File: config.mk
export PLATFORM = ihp-sg13g2
export DESIGN_NAME = forest_vote_sched
export DESIGN_NICKNAME = d
export VERILOG_FILES = /design/src/rtl/forest_vote_sched_pkg.sv /design/src/rtl/forest_vote_sched_argmax.sv /design/src/rtl/forest_vote_sched.sv
export SDC_FILE = /design/constraint.sdc
export NUM_CORES = 1
export LEC_CHECK = 0
export BUFFER_PORTS_ARGS = -buffer_cell sg13g2_buf_2
export CORE_ASPECT_RATIO = 0.5
export CORE_MARGIN = 30
export CORE_UTILIZATION = 50
export DETAILED_ROUTE_END_ITERATION = 8
export MAX_ROUTING_LAYER = Metal4
export PLACE_DENSITY_LB_ADDON = 0.1
export SYNTH_ARGS = -nofsm -noshare
export SYNTH_HDL_FRONTEND = slang
export SYNTH_SLANG_ARGS = --single-unit
File: constraint.sdc
create_clock -name clk -period 1.7 [get_ports clk]
set_input_delay 0.17 -clock clk [delete_from_list [all_inputs] [get_ports clk]]
set_output_delay 0.17 -clock clk [all_outputs]
set_load 0.05 [all_outputs]
File: src/rtl/forest_vote_sched_pkg.sv
// forest_pkg: shared sizes, FSM state type and vote-counter array type for forest_vote_sched
package forest_pkg;
    localparam int N_FEAT    = 51;
    localparam int N_CLASS   = 6;
    localparam int N_TREE    = 4;
    localparam int MIN_VOTES = 2;
    localparam int TSEL_W    = (N_TREE > 1) ? $clog2(N_TREE) : 1;
    localparam int CLS_W     = (N_CLASS > 1) ? $clog2(N_CLASS) : 1;
    localparam int CNT_W     = $clog2(N_TREE + 1);

    typedef enum logic [1:0] {IDLE, EVAL, ARGMAX, DONE} state_t;

    typedef logic [N_CLASS-1:0][CNT_W-1:0] cnt_arr_t;
endpackage

File: src/rtl/forest_vote_sched_argmax.sv
// vote_argmax: serial argmax over the vote counters, one class per cycle, ties keep the lower index
module vote_argmax
    import forest_pkg::*;
(
    input  logic             clk,
    input  logic             rst_n,
    input  logic             i_start,
    input  cnt_arr_t         i_cnt,
    output logic             o_done,
    output logic [CLS_W-1:0] o_idx,
    output logic [CNT_W-1:0] o_score
);
    logic             r_busy;
    logic [CLS_W-1:0] r_idx;
    logic [CLS_W-1:0] r_best_idx;
    logic [CNT_W-1:0] r_best_score;
    logic             w_gt;

    // compare the current class against the running best; the result including it is visible on the outputs
    always_comb begin
        w_gt    = i_cnt[r_idx] > r_best_score;
        o_done  = r_busy && (r_idx == CLS_W'(N_CLASS - 1));
        o_idx   = w_gt ? r_idx : r_best_idx;
        o_score = w_gt ? i_cnt[r_idx] : r_best_score;
    end

    // walk the classes; the best starts at class 0 with score 0 so all-zero votes yield class 0
    always_ff @(posedge clk) begin
        if (!rst_n) begin
            r_busy       <= 1'b0;
            r_idx        <= '0;
            r_best_idx   <= '0;
            r_best_score <= '0;
        end else if (i_start) begin
            r_busy       <= 1'b1;
            r_idx        <= '0;
            r_best_idx   <= '0;
            r_best_score <= '0;
        end else if (r_busy) begin
            r_best_idx   <= o_idx;
            r_best_score <= o_score;
            r_idx        <= r_idx + 1'b1;
            if (o_done) r_busy <= 1'b0;
        end
    end
endmodule

File: src/rtl/forest_vote_sched.sv
// forest_vote_sched: steps the tree bank, counts per-class votes and returns the winning class
// Optional reject flag built only when FVS_REJECT_EN is defined.
module forest_vote_sched
    import forest_pkg::*;
(
    input  logic              clk,
    input  logic              rst_n,
    input  logic              in_valid,
    output logic              in_ready,
    input  logic [N_FEAT-1:0] in_feat,
    output logic [N_FEAT-1:0] feat_o,
    output logic [TSEL_W-1:0] tree_sel_o,
    input  logic [N_CLASS-1:0] tree_vote_i,
    output logic              out_valid,
    input  logic              out_ready,
    output logic [CLS_W-1:0]  out_class,
    output logic [CNT_W-1:0]  out_score,
    output logic              out_reject
);
    state_t            r_state;
    state_t            w_next;
    logic [N_FEAT-1:0] r_feat;
    logic [TSEL_W-1:0] r_sel;
    cnt_arr_t          r_cnt;
    logic [CLS_W-1:0]  r_class;
    logic [CNT_W-1:0]  r_score;
    logic              w_last;
    logic              w_start;
    logic              w_done;
    logic [CLS_W-1:0]  w_idx;
    logic [CNT_W-1:0]  w_best;

    assign feat_o     = r_feat;
    assign tree_sel_o = r_sel;
    assign in_ready   = (r_state == IDLE);
    assign out_valid  = (r_state == DONE);
    assign out_class  = r_class;
    assign out_score  = r_score;

    vote_argmax u_argmax (
        .clk     (clk),
        .rst_n   (rst_n),
        .i_start (w_start),
        .i_cnt   (r_cnt),
        .o_done  (w_done),
        .o_idx   (w_idx),
        .o_score (w_best)
    );

    // next-state decode; argmax starts on the edge that takes the last tree sample
    always_comb begin
        w_next  = r_state;
        w_last  = (r_sel == TSEL_W'(N_TREE - 1));
        w_start = (r_state == EVAL) && w_last;
        case (r_state)
            IDLE:    w_next = in_valid ? EVAL : IDLE;
            EVAL:    w_next = w_last ? ARGMAX : EVAL;
            ARGMAX:  w_next = w_done ? DONE : ARGMAX;
            DONE:    w_next = out_ready ? IDLE : DONE;
            default: w_next = IDLE;
        endcase
    end

    // state, feature latch, tree stepping, vote counting and result capture
    always_ff @(posedge clk) begin
        if (!rst_n) begin
            r_state <= IDLE;
            r_feat  <= '0;
            r_sel   <= '0;
            r_cnt   <= '0;
            r_class <= '0;
            r_score <= '0;
        end else begin
            r_state <= w_next;
            if (r_state == IDLE && in_valid) begin
                r_feat <= in_feat;
                r_cnt  <= '0;
                r_sel  <= '0;
            end
            if (r_state == EVAL) begin
                for (int c = 0; c < N_CLASS; c++)
                    r_cnt[c] <= r_cnt[c] + CNT_W'(tree_vote_i[c]);
                r_sel <= w_last ? '0 : r_sel + 1'b1;
            end
            if (r_state == ARGMAX && w_done) begin
                r_class <= w_idx;
                r_score <= w_best;
            end
        end
    end

`ifdef FVS_REJECT_EN
    logic r_reject;

    // reject flag registered alongside the winning class
    always_ff @(posedge clk) begin
        if (!rst_n) r_reject <= 1'b0;
        else if (r_state == ARGMAX && w_done) r_reject <= (w_best < CNT_W'(MIN_VOTES));
    end

    assign out_reject = r_reject;
`else
    assign out_reject = 1'b0;
`endif
endmodule

======== Yosys cells after proc, flatten, opt, wreduce, memory -nomap -nowiden ========
Cells that the tools add are included.
Widths: inputs -> output; s select.
cells by class
  magnitude comparators ................... 2
  equality and inequality tests ........... 5
  bitwise gates (word level) .............. 1
  reductions and logical operators ........ 7
  multiplexer cells ....................... 17
  div/mod/pow operators ................... 0
  multiply operators ...................... 0
  shifts and indexed selects .............. 0
  add/subtract/negate cells ............... 8
operators by type and width
  kind                 count
  $mux 18              2
  $add 3x1->3          6
  $mux 2               5
  $bmux 3 s3           1
  $mux 3               3
  $pmux 2 s4           1
  $eq 2x2->1 const B   3
  $mux 1               5
  $logic_and 1x1->1    4
  $lt 3x4->1 const B   1
  $add 3x1->3 const B  1
  $eq 3x3->1 const B   1
  $gt 3x3->1           1
  $add 2x1->2 const B  1
  $eq 2x1->1 const B   1
  $logic_not 2->1      1
  $reduce_bool 2->1    1
  $reduce_or 2->1      1
  $not 1->1            1
word-level totals
  output and inout port bits .............. 62
  bits in read-only memories .............. 0
  memories kept ........................... 0
  bits in registers ....................... 89
  bits in latches ......................... 0
  RAM bits ................................ 0

======== Depth between registers and ports, before layout ========
Gate-level depths: netlist of the first run.
  depth in word-level cells ............... 5
  depth in mapped cells ................... 8
  depth with buffers taken out ............ 6

======== By module ========
From an unflattened synthesis of the first run, not the netlist that was laid out.
second synthesis, totals
  cell total of the unflattened synthesis .. 399
  area, all modules ....................... 8112.0 µm²
modules (own cells, without submodules)
  module             sequential area each (µm²)  instances  cells an instance  area each (µm²)
  forest_vote_sched  3870.1                      1          306                6693.3
  vote_argmax        489.9                       1          93                 1418.7

======== Least setup slack after synthesis of the first run ========
OpenSTA, ideal clock, no wires.
  kind .................................... reg2reg
  start point ............................. reg u_argmax.r_idx[0]
  end point ............................... reg r_class[1], in the netlist out_class[1]
  period minus slack after synthesis ...... 1321 ps
  data arrival time ....................... 1197 ps
  path buffers ............................ 1
  cell stages (with the launch flop) ...... 8
  setup time .............................. 124 ps
  slack ................................... 379 ps
  path through ............................ dfrbpq_1 mux4_1 a22oi_1 a221oi_1 or3_1 buf_4 a21o_1 a21oi_2
between the ends
  word-level cells in the longest chain between the ends .. 4
  elaborated cells on any way between the ends .. 7
RTL lines
  item                          line                            RTL
  from (decl)                   forest_vote_sched_argmax.sv:14  logic [CLS_W-1:0] r_idx;
  from (signal assigned)        forest_vote_sched_argmax.sv:42  r_idx <= r_idx + 1'b1;
  $bmux 3 s3                    forest_vote_sched_argmax.sv:21  w_gt = i_cnt[r_idx] > r_best_score;
  $mux 3 (implied by the code)  forest_vote_sched_argmax.sv:21
  $gt 3x3->1                    forest_vote_sched_argmax.sv:21
  $mux 3                        forest_vote_sched_argmax.sv:23  o_idx = w_gt ? r_idx : r_best_idx;
  to (signal assigned)          forest_vote_sched.sv:86         r_class <= w_idx;
  to (decl)                     forest_vote_sched.sv:25         logic [CLS_W-1:0] r_class;
Parallel ways exist; a longest one is shown, timed or not. The select of a mux whose other input is x is not followed.
A chain may end at the register's enable or synchronous reset.

======== Final worst setup path of the first run ========
  start point ............................. reg r_state[1]
  end point ............................... out in_ready
between the ends
  word-level cells in the longest chain between the ends .. 1
RTL lines
  item                    line                     RTL
  from (decl)             forest_vote_sched.sv:20  state_t r_state;
  from (signal assigned)  forest_vote_sched.sv:74  r_state <= w_next;
  $logic_not 2->1         forest_vote_sched.sv:35  assign in_ready = (r_state == IDLE);
  to (decl)               forest_vote_sched.sv:9   output logic in_ready,
Every way passes these cells.

==> results of run 1 <==
[registers in the layout, summed over array words and instances, names as in the netlist]
name	count
feat_o	51
out_class	3
out_score	3
r_cnt	18
r_state	2
tree_sel_o	2
u_argmax.r_best_idx	3
u_argmax.r_best_score	3
u_argmax.r_busy	1
u_argmax.r_idx	3
[how the worst max path moves through the flow]
stage                                end  slack, ps  cells after the start
2_1_floorplan  out_class[1]$_SDFFE_PN0P_        380                      7
3_3_place_gp   out_class[1]$_SDFFE_PN0P_        310                      7
3_5_place_dp   out_class[1]$_SDFFE_PN0P_        280                      7
4_1_cts                         in_ready        150                      5
5_1_grt                         in_ready         60                      5
6_report                        in_ready        170                      5
[final cells by class]
| cell class | instances | area (sq um) | share of cell area |
|---|---|---|---|
| Tie cell | 90 | 653 | 0.0633 |
| Inverter | 4 | 21.8 | 0.00211 |
| Multi-Input combinational cell | 330 | 3040 | 0.294 |
| Sequential cell | 89 | 4360 | 0.422 |
| Clock inverter | 7 | 38.1 | 0.00369 |
| Clock buffer | 17 | 749 | 0.0726 |
| Timing Repair Buffer | 170 | 1460 | 0.141 |
[layer usage]
layer / vias up / wire length, um / GRT usage
Metal1: 2063 / - / -
Metal2: 1729 / 10200 / 0.177
Metal3: 71 / 6960 / 0.101
Metal4: 0 / 308 / 0
Metal5: - / 0 / -
[stage by stage]
step	power [W]	util
after floorplan	0.00327	-
after global placement	0.00344	0.625
after detailed placement	0.00345	0.626
after CTS	0.00553	0.678
after global routing	0.00565	0.678
final	0.00550	0.678
[power groups by stage]
stage                     combinational, W  clock [W]  sequential, W
after floorplan                   0.000168          0        0.00310
after global placement            0.000448          0        0.00299
after detailed placement          0.000453          0        0.00300
after CTS                         0.000455    0.00210        0.00297
after global routing              0.000497    0.00217        0.00298
final                             0.000456    0.00207        0.00297
[cell families after synthesis]
kind of cell              Yosys count  synth area share
AOI/OAI and AO/OA                 105             0.127
xor gates and xnor gates           10            0.0188
buffers and inverters              38            0.0388
DFF                                89             0.565
muxes                               8            0.0214
other                               2           0.00188
and+or+nand+nor                   207             0.227
[cells in the final DEF (no fill, tap or decap), types with 11 or more instances in the layout]
master | Yosys | routed
buf_2 | 0 | 124
nor2_1 | 30 | 30
o21ai_1 | 16 | 16
buf_1 | 31 | 46
dfrbpq_1 | 89 | 89
buf_16 | 0 | 16
a21oi_1 | 82 | 82
nand2_1 | 66 | 66
nand3_1 | 72 | 72
inv_1 | 4 | 11
tiehi | 1 | 89
[synth_stat cells, types with 2 or more instances]
| cell | instances |
|---|---|
| or2_1 | 7 |
| nor2b_1 | 3 |
| a22oi_1 | 3 |
| mux2_1 | 7 |
| buf_4 | 2 |
| nand3_1 | 72 |
| xnor2_1 | 2 |
| nand2b_1 | 2 |
| o21ai_1 | 16 |
| nor2_1 | 30 |
| a21oi_2 | 2 |
| a21oi_1 | 82 |
| dfrbpq_1 | 89 |
| buf_1 | 31 |
| and2_1 | 3 |
| nor3_1 | 9 |
| and4_1 | 2 |
| inv_1 | 4 |
| nand2_1 | 66 |
| nand4_1 | 8 |
| xor2_1 | 8 |
[tightest hold or removal path: stages]
cell and delay (ps):
buf_2 60, nand3_1 30, a21oi_1 50
==> metrics.md, run 1 <==
| Metric | Value |
|---|---|
| CTS buffer count | `17` |
| Post-CTS Setup Repair Bufs | `0` |
| FILL cells | `approximately 770` |
| Sw Ratio | `0.182` |
| # rows | `23` |
| Yosys top cell by area | `dfrbpq_1` |
| Outcome | `finished with violations` |
| Cell Area, Synth | `around 7700 sq um` |
| Die Wd | `236 um` |
| # DRC | `0` |
| R2R Path End | `u_argmax.r_best_idx[0]$_SDFFE_PP0P_` |
| Layout Cells excl Fill | `a little over 700` |
| Synth top area cells | `dfrbpq_1 57%, a21oi_1 9.6%, nand3_1 8.5%` |
| Antenna-violating nets left | `0` |
| Hold Buf Count CTS | `0` |
| Grt total ovfl | `0` |
| Reg2Reg Depth | `7` |
| RSZ-0062 raised after global routing | `false` |
| Worst Setup End Kind | `output pin` |
| Setup violators final | `0` |
| TritonCTS clock tree | `done` |
| Pwr Density | `about 530 nW/um^2` |
| Total Neg Setup Slack | `0 ps` |
| WS Path Type | `reg2out` |
| Violated checks | `fanout limit` |
| Relative slew margins | `0.868` |
| Total number of vias | `3863` |
| Internal | `around 0.0045 W` |
| Global-route wire length before repair | `approximately 27 mm` |
| Max Slew Vio Count | `0` |
| Placement Cell Area | `~9500 sq um` |
| CP top delay family | `buffers and inverters` |
| Sequential power share | `0.541` |
| Static leakage | `about 360 nW` |
| Skew final | `~4.6 ps` |
| Least-Margin Pin Slew | `between 300 and 400 ps` |
| IO buf count | `121` |
| Clock Power Share | `0.376` |
| Max-fanout violation count | `1` |
| FMAX | `roughly 650 MHz` |
| Hold Path Sink | `feat_o[47]$_SDFFE_PN0P_` |
| CP peak stage delay | `230 ps` |
| Starting density of the core | `0.506` |
| Net switching power | `around 0.0010 W` |
| Hold Path Origin | `in_feat[47]` |
| Slowest CP cell | `dfrbpq_1` |
| Hold WS | `47.5 ps` |
| Nets | `approximately 760` |
| Initial antenna violation count | `0` |
| # IOs | `123` |
| CP Buf/Inv Count | `4` |
| Share of cells above drive strength 1 | `0.205` |
| Routed vias/inst | `~5.5` |
| Top FF cell, synth | `dfrbpq_1` |
| DR WL/cell | `approximately 25 um` |
| Core ar. | `between 15000 and 20000 sq um` |
| Max VDD drop | `about 12 mV` |
| Synthesis Warnings | `1` |
| H-Tree Level Count | `4` |
| Total GRT Usage | `0.0935` |
| Cells after synthesis | `about 460` |
| Final WL | `~17 mm` |
| DP Worst Slack | `approximately 280 ps` |
| Sequential area share after synthesis | `0.565` |
| Startpoint types | `flop` |
| R2r setup slk | `roughly 260 ps` |
| Clk pin slew, worst setup/hold paths | `around 30 ps` |
| Post-DP HPWL | `roughly 14 mm` |
| WP data required | `1530 ps` |
| Post-placement cell count | `between 600 and 700` |
| Avg Cell Area, Syn | `approximately 17 sq um` |
| Clock Path Buffers | `2` |
| N_diodes | `0` |
| Clk root buf | `buf_8` |
| Synth Register Bits | `89` |
| Well-tap cell count | `0` |
| FF-to-FF Start | `u_argmax.r_idx[1]$_SDFFE_PP0P_` |
| Cell depth of the worst hold path | `3` |
| Routability congestion estimate | `about 0.68` |
| Final Cycle Share | `0.898` |
| Post-CTS sizing | `0` |
| Largest net degree at the start of global routing | `17` |
| Max-Cap Viols | `0` |
| Synth top area share | `0.565` |
| Final instance area | `10300 sq um` |
| Setup slack after layout | `173 ps` |
| HP Class | `in2reg` |
| Count of cell types in the netlist | `32` |
| Number of DRC markers in iteration 0 | `about 240` |
| First-pass DRT Iterations | `4` |
| Hold Vio Cnt, Final | `0` |
| Die Height | `148 um` |
| Worst Path Max Fanout | `8` |
| CP Launch Point | `r_state[1]$_SDFF_PN0_` |
| Vias in the first global route | `between 4000 and 5000` |
| Clock latency at the later pin of the worst-skew pair | `300 ps` |
| Arr. time, crit path | `about 1400 ps` |
| Crit-path cells | `nor2_1, buf_2, buf_1, buf_1, buf_2` |
| # clock sinks | `around 90` |
| Min Tclk post-route | `between 1500 and 2000 ps` |
| P&R area growth vs syn | `33.8%` |
| Die Area | `roughly 35000 sq um` |
| Logic pwr share | `0.083` |
No activity file was read; power rests on OpenSTA's default activity.
==> inputs of run 2 (changes only) <==
CORE_UTILIZATION = 45   (was 50)
==> metrics.md, run 2 (same netlist as run 1, synthesis figures left out) <==
| Metric | Value |
|---|---|
| Initial antenna violation count | `0 (unchanged)` |
| Sequential power share | `0.541 (about the same)` |
| Clk root buf | `buf_8` |
| Max-Cap Viols | `0 (unchanged)` |
| Die Area | `37400 sq um (+7.4%)` |
| Logic pwr share | `0.083 (about the same)` |
| Share of cells above drive strength 1 | `0.207 (+0.00200)` |
| CP peak stage delay | `240 ps (about the same)` |
| # DRC | `0 (unchanged)` |
| Well-tap cell count | `0 (unchanged)` |
| Post-DP HPWL | `14.4 mm (+1.2%)` |
| Clk pin slew, worst setup/hold paths | `30 ps (about the same)` |
| Min Tclk post-route | `1460 ps (-66.5 ps)` |
| Violated checks | `fanout limit` |
| Max reg flops | `51 (unchanged)` |
| Final instance area | `10300 sq um (-0.12%)` |
| Skew final | `6.91 ps (+2.33 ps)` |
| Crit-path cells | `buf_1, mux4_1, a22oi_1, buf_1, nor2_1, or3_1, a21o_1, a21oi_2` |
| Hold Vio Cnt, Final | `0 (unchanged)` |
| Post-CTS sizing | `0 (unchanged)` |
| Setup violators final | `0 (unchanged)` |
| Antenna-violating nets left | `0 (unchanged)` |
| Area of the multi-input gates | `3040 sq um (unchanged)` |
| Outcome | `finished with violations` |
| Worst Path Max Fanout | `6 (-2)` |
| Number of DRC markers in iteration 0 | `180 (-25%)` |
| Total GRT Usage | `0.0869 (-0.00661)` |
| Final Cycle Share | `0.859 (-0.0391)` |
| Reg area | `4360 sq um (unchanged)` |
| Sw Ratio | `0.181 (-0.000554)` |
| Least-Margin Pin Slew | `331 ps (+1.26 ps)` |
| P&R area growth vs syn | `33.6%` |
| Nets | `761 (-0.26%)` |
| Global-route wire length before repair | `26.9 mm (+0.95%)` |
| # rows | `24 (+4.3%)` |
| Clock latency at the later pin of the worst-skew pair | `300 ps (about the same)` |
| Total Power | `0.00549 W (about the same)` |
| Max VDD drop | `9.11 mV (-24%)` |
| FMAX | `685 MHz (+4.6%)` |
| Largest net degree at the start of global routing | `17 (unchanged)` |
| Pwr Density | `533 nW/um^2 (about the same)` |
| Max Slew Vio Count | `0 (unchanged)` |
| First-pass DRT Iterations | `4 (unchanged)` |
| Die Wd | `245 um (+4.0%)` |
| Internal | `0.00450 W (about the same)` |
| Placement Cell Area | `9520 sq um (-0.13%)` |
| Max-fanout violation count | `1 (unchanged)` |
| # clock sinks | `89 (unchanged)` |
| Commonest non-fill, non-tap cell in the layout | `buf_2` |
| Vias in the first global route | `3946 (-3.2%)` |
| Clock Power Share | `0.376 (about the same)` |
| DR WL/cell | `25.2 um (+2.0%)` |
| WS Path Type | `reg2reg` |
| FILL cells | `909 (+18%)` |
| Hold Buf Count CTS | `0 (unchanged)` |
| CTS buffer count | `17 (unchanged)` |
| Arr. time, crit path | `1640 ps (+280 ps)` |
| Util after Layout | `0.615 (-0.0627)` |
| Relative slew margins | `0.868 (about the same)` |
| Static leakage | `458 nW (+26%)` |
| H-Tree Level Count | `4 (unchanged)` |
| Most used cell, CP | `buf_1` |
| Core ar. | `16800 sq um (+10%)` |
| IO buf count | `121 (unchanged)` |
| Hold WS | `49.7 ps (+2.16 ps)` |
| Post-CTS Setup Repair Bufs | `0 (unchanged)` |
| Routability congestion estimate | `0.668 (-1.3%)` |
| Slowest CP cell | `dfrbpq_1` |
| WP data required | `1870 ps (+340 ps)` |
| Starting density of the core | `0.460 (-0.0463)` |
| # IOs | `123 (unchanged)` |
| Total number of vias | `3809 (-1.4%)` |
| Total Neg Setup Slack | `0 ps (unchanged)` |
| Clock Path Buffers | `2 (unchanged)` |
| Final WL | `17.8 mm (+1.7%)` |
| Startpoint types | `flop` |
| Grt total ovfl | `0 (unchanged)` |
| HP Class | `in2reg` |
| Worst Setup End Kind | `flop` |
| Routed vias/inst | `5.40 (-1.1%)` |
| Die Height | `153 um (+3.2%)` |
| RSZ-0062 raised after global routing | `false` |
| Net switching power | `0.000996 W (-0.40%)` |
| N_diodes | `0 (unchanged)` |
| Most frequent cells in the layout | `125 x buf_2, 89 x dfrbpq_1, 89 x tiehi, 82 x a21oi_1, 72 x nand3_1` |
| TritonCTS clock tree | `done` |
-- run 2: critical path: cells and delay by family (launching register included) --
family                 cells  cell delay [ps]
DFF                        1              240
muxes                      1              160
and+or+nand+nor            2              330
buffers and inverters      2              310
AOI/OAI and AO/OA          3              300
-- run 2: final cells by class --
| type | instances | area share |
|---|---|---|
| clock inverter | 7 | 0.00370 |
| clock buffer | 17 | 0.0727 |
| multi-input combinational | 330 | 0.295 |
| inverter | 4 | 0.00211 |
| timing repair buffer | 168 | 0.140 |
| sequential | 89 | 0.423 |
| tie | 90 | 0.0634 |
-- run 2: worst paths after layout --
check                                 startpoint                         to  slack [ps]  cells past startpoint
setup / recovery  u_argmax.r_idx[1]$_SDFFE_PP0P_  out_class[1]$_SDFFE_PN0P_         240                      8
hold / removal                       in_feat[13]    feat_o[13]$_SDFFE_PN0P_          50                      3
setup reg to reg  u_argmax.r_idx[1]$_SDFFE_PP0P_  out_class[1]$_SDFFE_PN0P_         240                      8
hold reg to reg          feat_o[11]$_SDFFE_PN0P_    feat_o[11]$_SDFFE_PN0P_         300                      2
-- run 2: per-layer routing --
layer / vias up / track usage / wire length, um
Metal1: 2062 / - / -
Metal2: 1697 / 0.167 / 10400
Metal3: 50 / 0.0922 / 7060
Metal4: 0 / 0 / 309
Metal5: - / - / 0
-- run 2: stage by stage --
stage,worst slack [ps],std cells
5_1_grt,142,705
6_report,239,705
3_5_place_dp,272,681
3_3_place_gp,298,681
4_1_cts,257,705
2_1_floorplan,379,547
-- run 2: power groups by stage --
stage	clock [W]	combinational (W)	sequential, W
2_1_floorplan	0	0.000168	0.00310
3_3_place_gp	0	0.000452	0.00299
3_5_place_dp	0	0.000454	0.00300
4_1_cts	0.00211	0.000456	0.00297
5_1_grt	0.00218	0.000495	0.00298
6_report	0.00207	0.000454	0.00297
==> inputs of run 3 (changes only) <==
clock period = 1.4 ns   (was 1.7 ns; I/O delays follow)
==> metrics.md, run 3 (same netlist as run 1, synthesis figures left out) <==
| Metric | Value |
|---|---|
| Total number of vias | `3782 (-0.71%)` |
| TritonCTS clock tree | `done` |
| Highest routed metal layer | `Metal4` |
| Crit-path cells | `mux4_1, a22oi_1, a221oi_1, buf_1, nor3_2, o21ai_1, a21oi_1` |
| WL Metal2 | `10.4 mm (+0.37%)` |
| Layout Cells excl Fill | `717 (+1.7%)` |
| # rows | `24 (unchanged)` |
| DP Worst Slack | `31.0 ps (-241 ps)` |
| Die Wd | `245 um (unchanged)` |
| Pwr Density | `639 nW/um^2 (+20%)` |
| Relative slew margins | `0.880 (+0.0122)` |
| Initial antenna violation count | `0 (unchanged)` |
| Commonest non-fill, non-tap cell in the layout | `buf_2` |
| Arr. time, crit path | `1520 ps (-120 ps)` |
| Violated checks | `fanout limit` |
| CP peak stage delay | `250 ps (about the same)` |
| Core ar. | `16800 sq um (unchanged)` |
| Clk pin slew, worst setup/hold paths | `30 ps (about the same)` |
| Routed vias/inst | `5.27 (-2.4%)` |
| FMAX | `738 MHz (+7.9%)` |
| Outcome | `finished with violations` |
| Share of cells above drive strength 1 | `0.213 (+0.00630)` |
| P&R area growth vs syn | `35.7%` |
| Antenna-violating nets left | `0 (unchanged)` |
| Max VDD drop | `5.16 mV (-43%)` |
| HP Class | `in2reg` |
| Logic pwr share | `0.085 (+0.002)` |
| Most frequent cells in the layout | `124 x buf_2, 89 x tiehi, 87 x dfrbpq_1, 82 x a21oi_1, 72 x nand3_1` |
| Worst Setup End Kind | `flop` |
| Hold WS | `20.3 ps (-29.4 ps)` |
| Final Cycle Share | `0.967 (+0.108)` |
| Clock Path Buffers | `2 (unchanged)` |
| Final WL | `17.7 mm (-0.60%)` |
| Setup violators final | `0 (unchanged)` |
| DR WL/cell | `24.6 um (-2.3%)` |
| # DRC | `0 (unchanged)` |
| Clock latency at the later pin of the worst-skew pair | `290 ps (about the same)` |
| # IOs | `123 (unchanged)` |
| Worst Path Max Fanout | `6 (unchanged)` |
| Grt total ovfl | `0 (unchanged)` |
| Internal | `0.00547 W (+22%)` |
| Metal4 routed WL | `126 um (-59%)` |
| Setup slack after layout | `45.9 ps (-193 ps)` |
| Hold Vio Cnt, Final | `0 (unchanged)` |
| Static leakage | `450 nW (-1.9%)` |
| Nets | `773 (+1.6%)` |
| Clock Power Share | `0.375 (about the same)` |
| Clk root buf | `buf_8` |
| Total Neg Setup Slack | `0 ps (unchanged)` |
| Max Slew Vio Count | `0 (unchanged)` |
| Least-Margin Pin Slew | `301 ps (-30.6 ps)` |
| Sequential power share | `0.540 (about the same)` |
| Die Height | `153 um (unchanged)` |
| H-Tree Level Count | `4 (unchanged)` |
| Post-DP HPWL | `14.3 mm (-0.79%)` |
| Global-route wire length before repair | `26.3 mm (-2.1%)` |
| IO buf count | `121 (unchanged)` |
| N_diodes | `0 (unchanged)` |
| Reg2Reg Depth | `7 (-1)` |
| DR WL Metal3 | `7.10 mm (+0.51%)` |
| Startpoint types | `flop` |
| Number of DRC markers in iteration 0 | `160 (-11%)` |
| Total GRT Usage | `0.0854 (-0.00147)` |
| Starting density of the core | `0.460 (unchanged)` |
| WP data required | `1560 ps (-310 ps)` |
| Net switching power | `0.00121 W (+22%)` |
| Post-placement cell count | `690 (+1.3%)` |
| Routability congestion estimate | `0.665 (-0.33%)` |
| Skew final | `4.95 ps (-1.95 ps)` |
| Well-tap cell count | `0 (unchanged)` |
| Max reg flops | `51 (unchanged)` |
| Cell depth of the worst hold path | `3 (unchanged)` |
| Die Area | `37400 sq um (unchanged)` |
| Min Tclk post-route | `1350 ps (-107 ps)` |
| Sw Ratio | `0.181 (about the same)` |
| WS Path Type | `reg2reg` |
| Slowest CP cell | `mux4_1` |
| CTS buffer count | `17 (unchanged)` |
| Max-Cap Viols | `0 (unchanged)` |
| First-pass DRT Iterations | `4 (unchanged)` |
| # clock sinks | `89 (unchanged)` |
| Vias in the first global route | `3947 (+0.025%)` |
| Max-fanout violation count | `1 (unchanged)` |
| Largest net degree at the start of global routing | `17 (unchanged)` |
run 3: final timing paths:
check / from / to / slack, ps
min: in_feat[45] / feat_o[45]$_SDFFE_PN0P_ / 20
min reg2reg: feat_o[6]$_SDFFE_PN0P_ / feat_o[6]$_SDFFE_PN0P_ / 290
max reg2reg: u_argmax.r_idx[0]$_SDFFE_PP0P_ / u_argmax.r_best_idx[2]$_SDFFE_PP0P_ / 50
max: u_argmax.r_idx[0]$_SDFFE_PP0P_ / u_argmax.r_best_idx[2]$_SDFFE_PP0P_ / 50
run 3: area by class of cell:
| type | instances | area [sq um] |
|---|---|---|
| Fill cell | 910 | 6300 |
| Sequential cell | 89 | 4360 |
| Multi-Input combinational cell | 330 | 3040 |
| Timing Repair Buffer | 180 | 1600 |
| Clock buffer | 17 | 749 |
| Tie cell | 90 | 653 |
| Clock inverter | 7 | 38.1 |
| Inverter | 4 | 21.8 |
run 3: timing repair:
action,CTS,global route
pin swaps,0,1
gates resized for setup,2,5
setup buffers,0,1
setup endpoints to repair,1,8
hold endpoints to repair,0,2
hold buffers,0,2
run 3: power groups by stage:
| stage | Sequential [W] | Combinational [W] | Clock, W |
|---|---|---|---|
| finish | 0.00361 | 0.000568 | 0.00251 |
| global route | 0.00361 | 0.000617 | 0.00264 |
| CTS | 0.00361 | 0.000563 | 0.00256 |
| detailed placement | 0.00364 | 0.000560 | 0 |
| global placement | 0.00364 | 0.000558 | 0 |
| floorplan | 0.00377 | 0.000204 | 0 |
run 3: through the flow:
step	total power (W)	area, sq um	utilization
floorplan	0.00397	8350	-
global placement	0.00419	9620	0.574
detailed placement	0.00420	9620	0.574
CTS	0.00673	10400	0.621
global route	0.00687	10500	0.624
finish	0.00669	10500	0.624
run 3: critical path, delay by kind of cell, from the launching register on:
kind / cells / cell delay, ps
AO/OA/AOI/OAI: 4 / 470
buffers and inverters: 1 / 120
flip-flops: 1 / 230
multiplexers: 1 / 250
AND/OR/NAND/NOR: 1 / 160
run 3: metal layers:
layer	global-route usage	up-vias
Metal5	-	-
Metal4	0	0
Metal3	0.0925	27
Metal2	0.162	1667
Metal1	-	2088
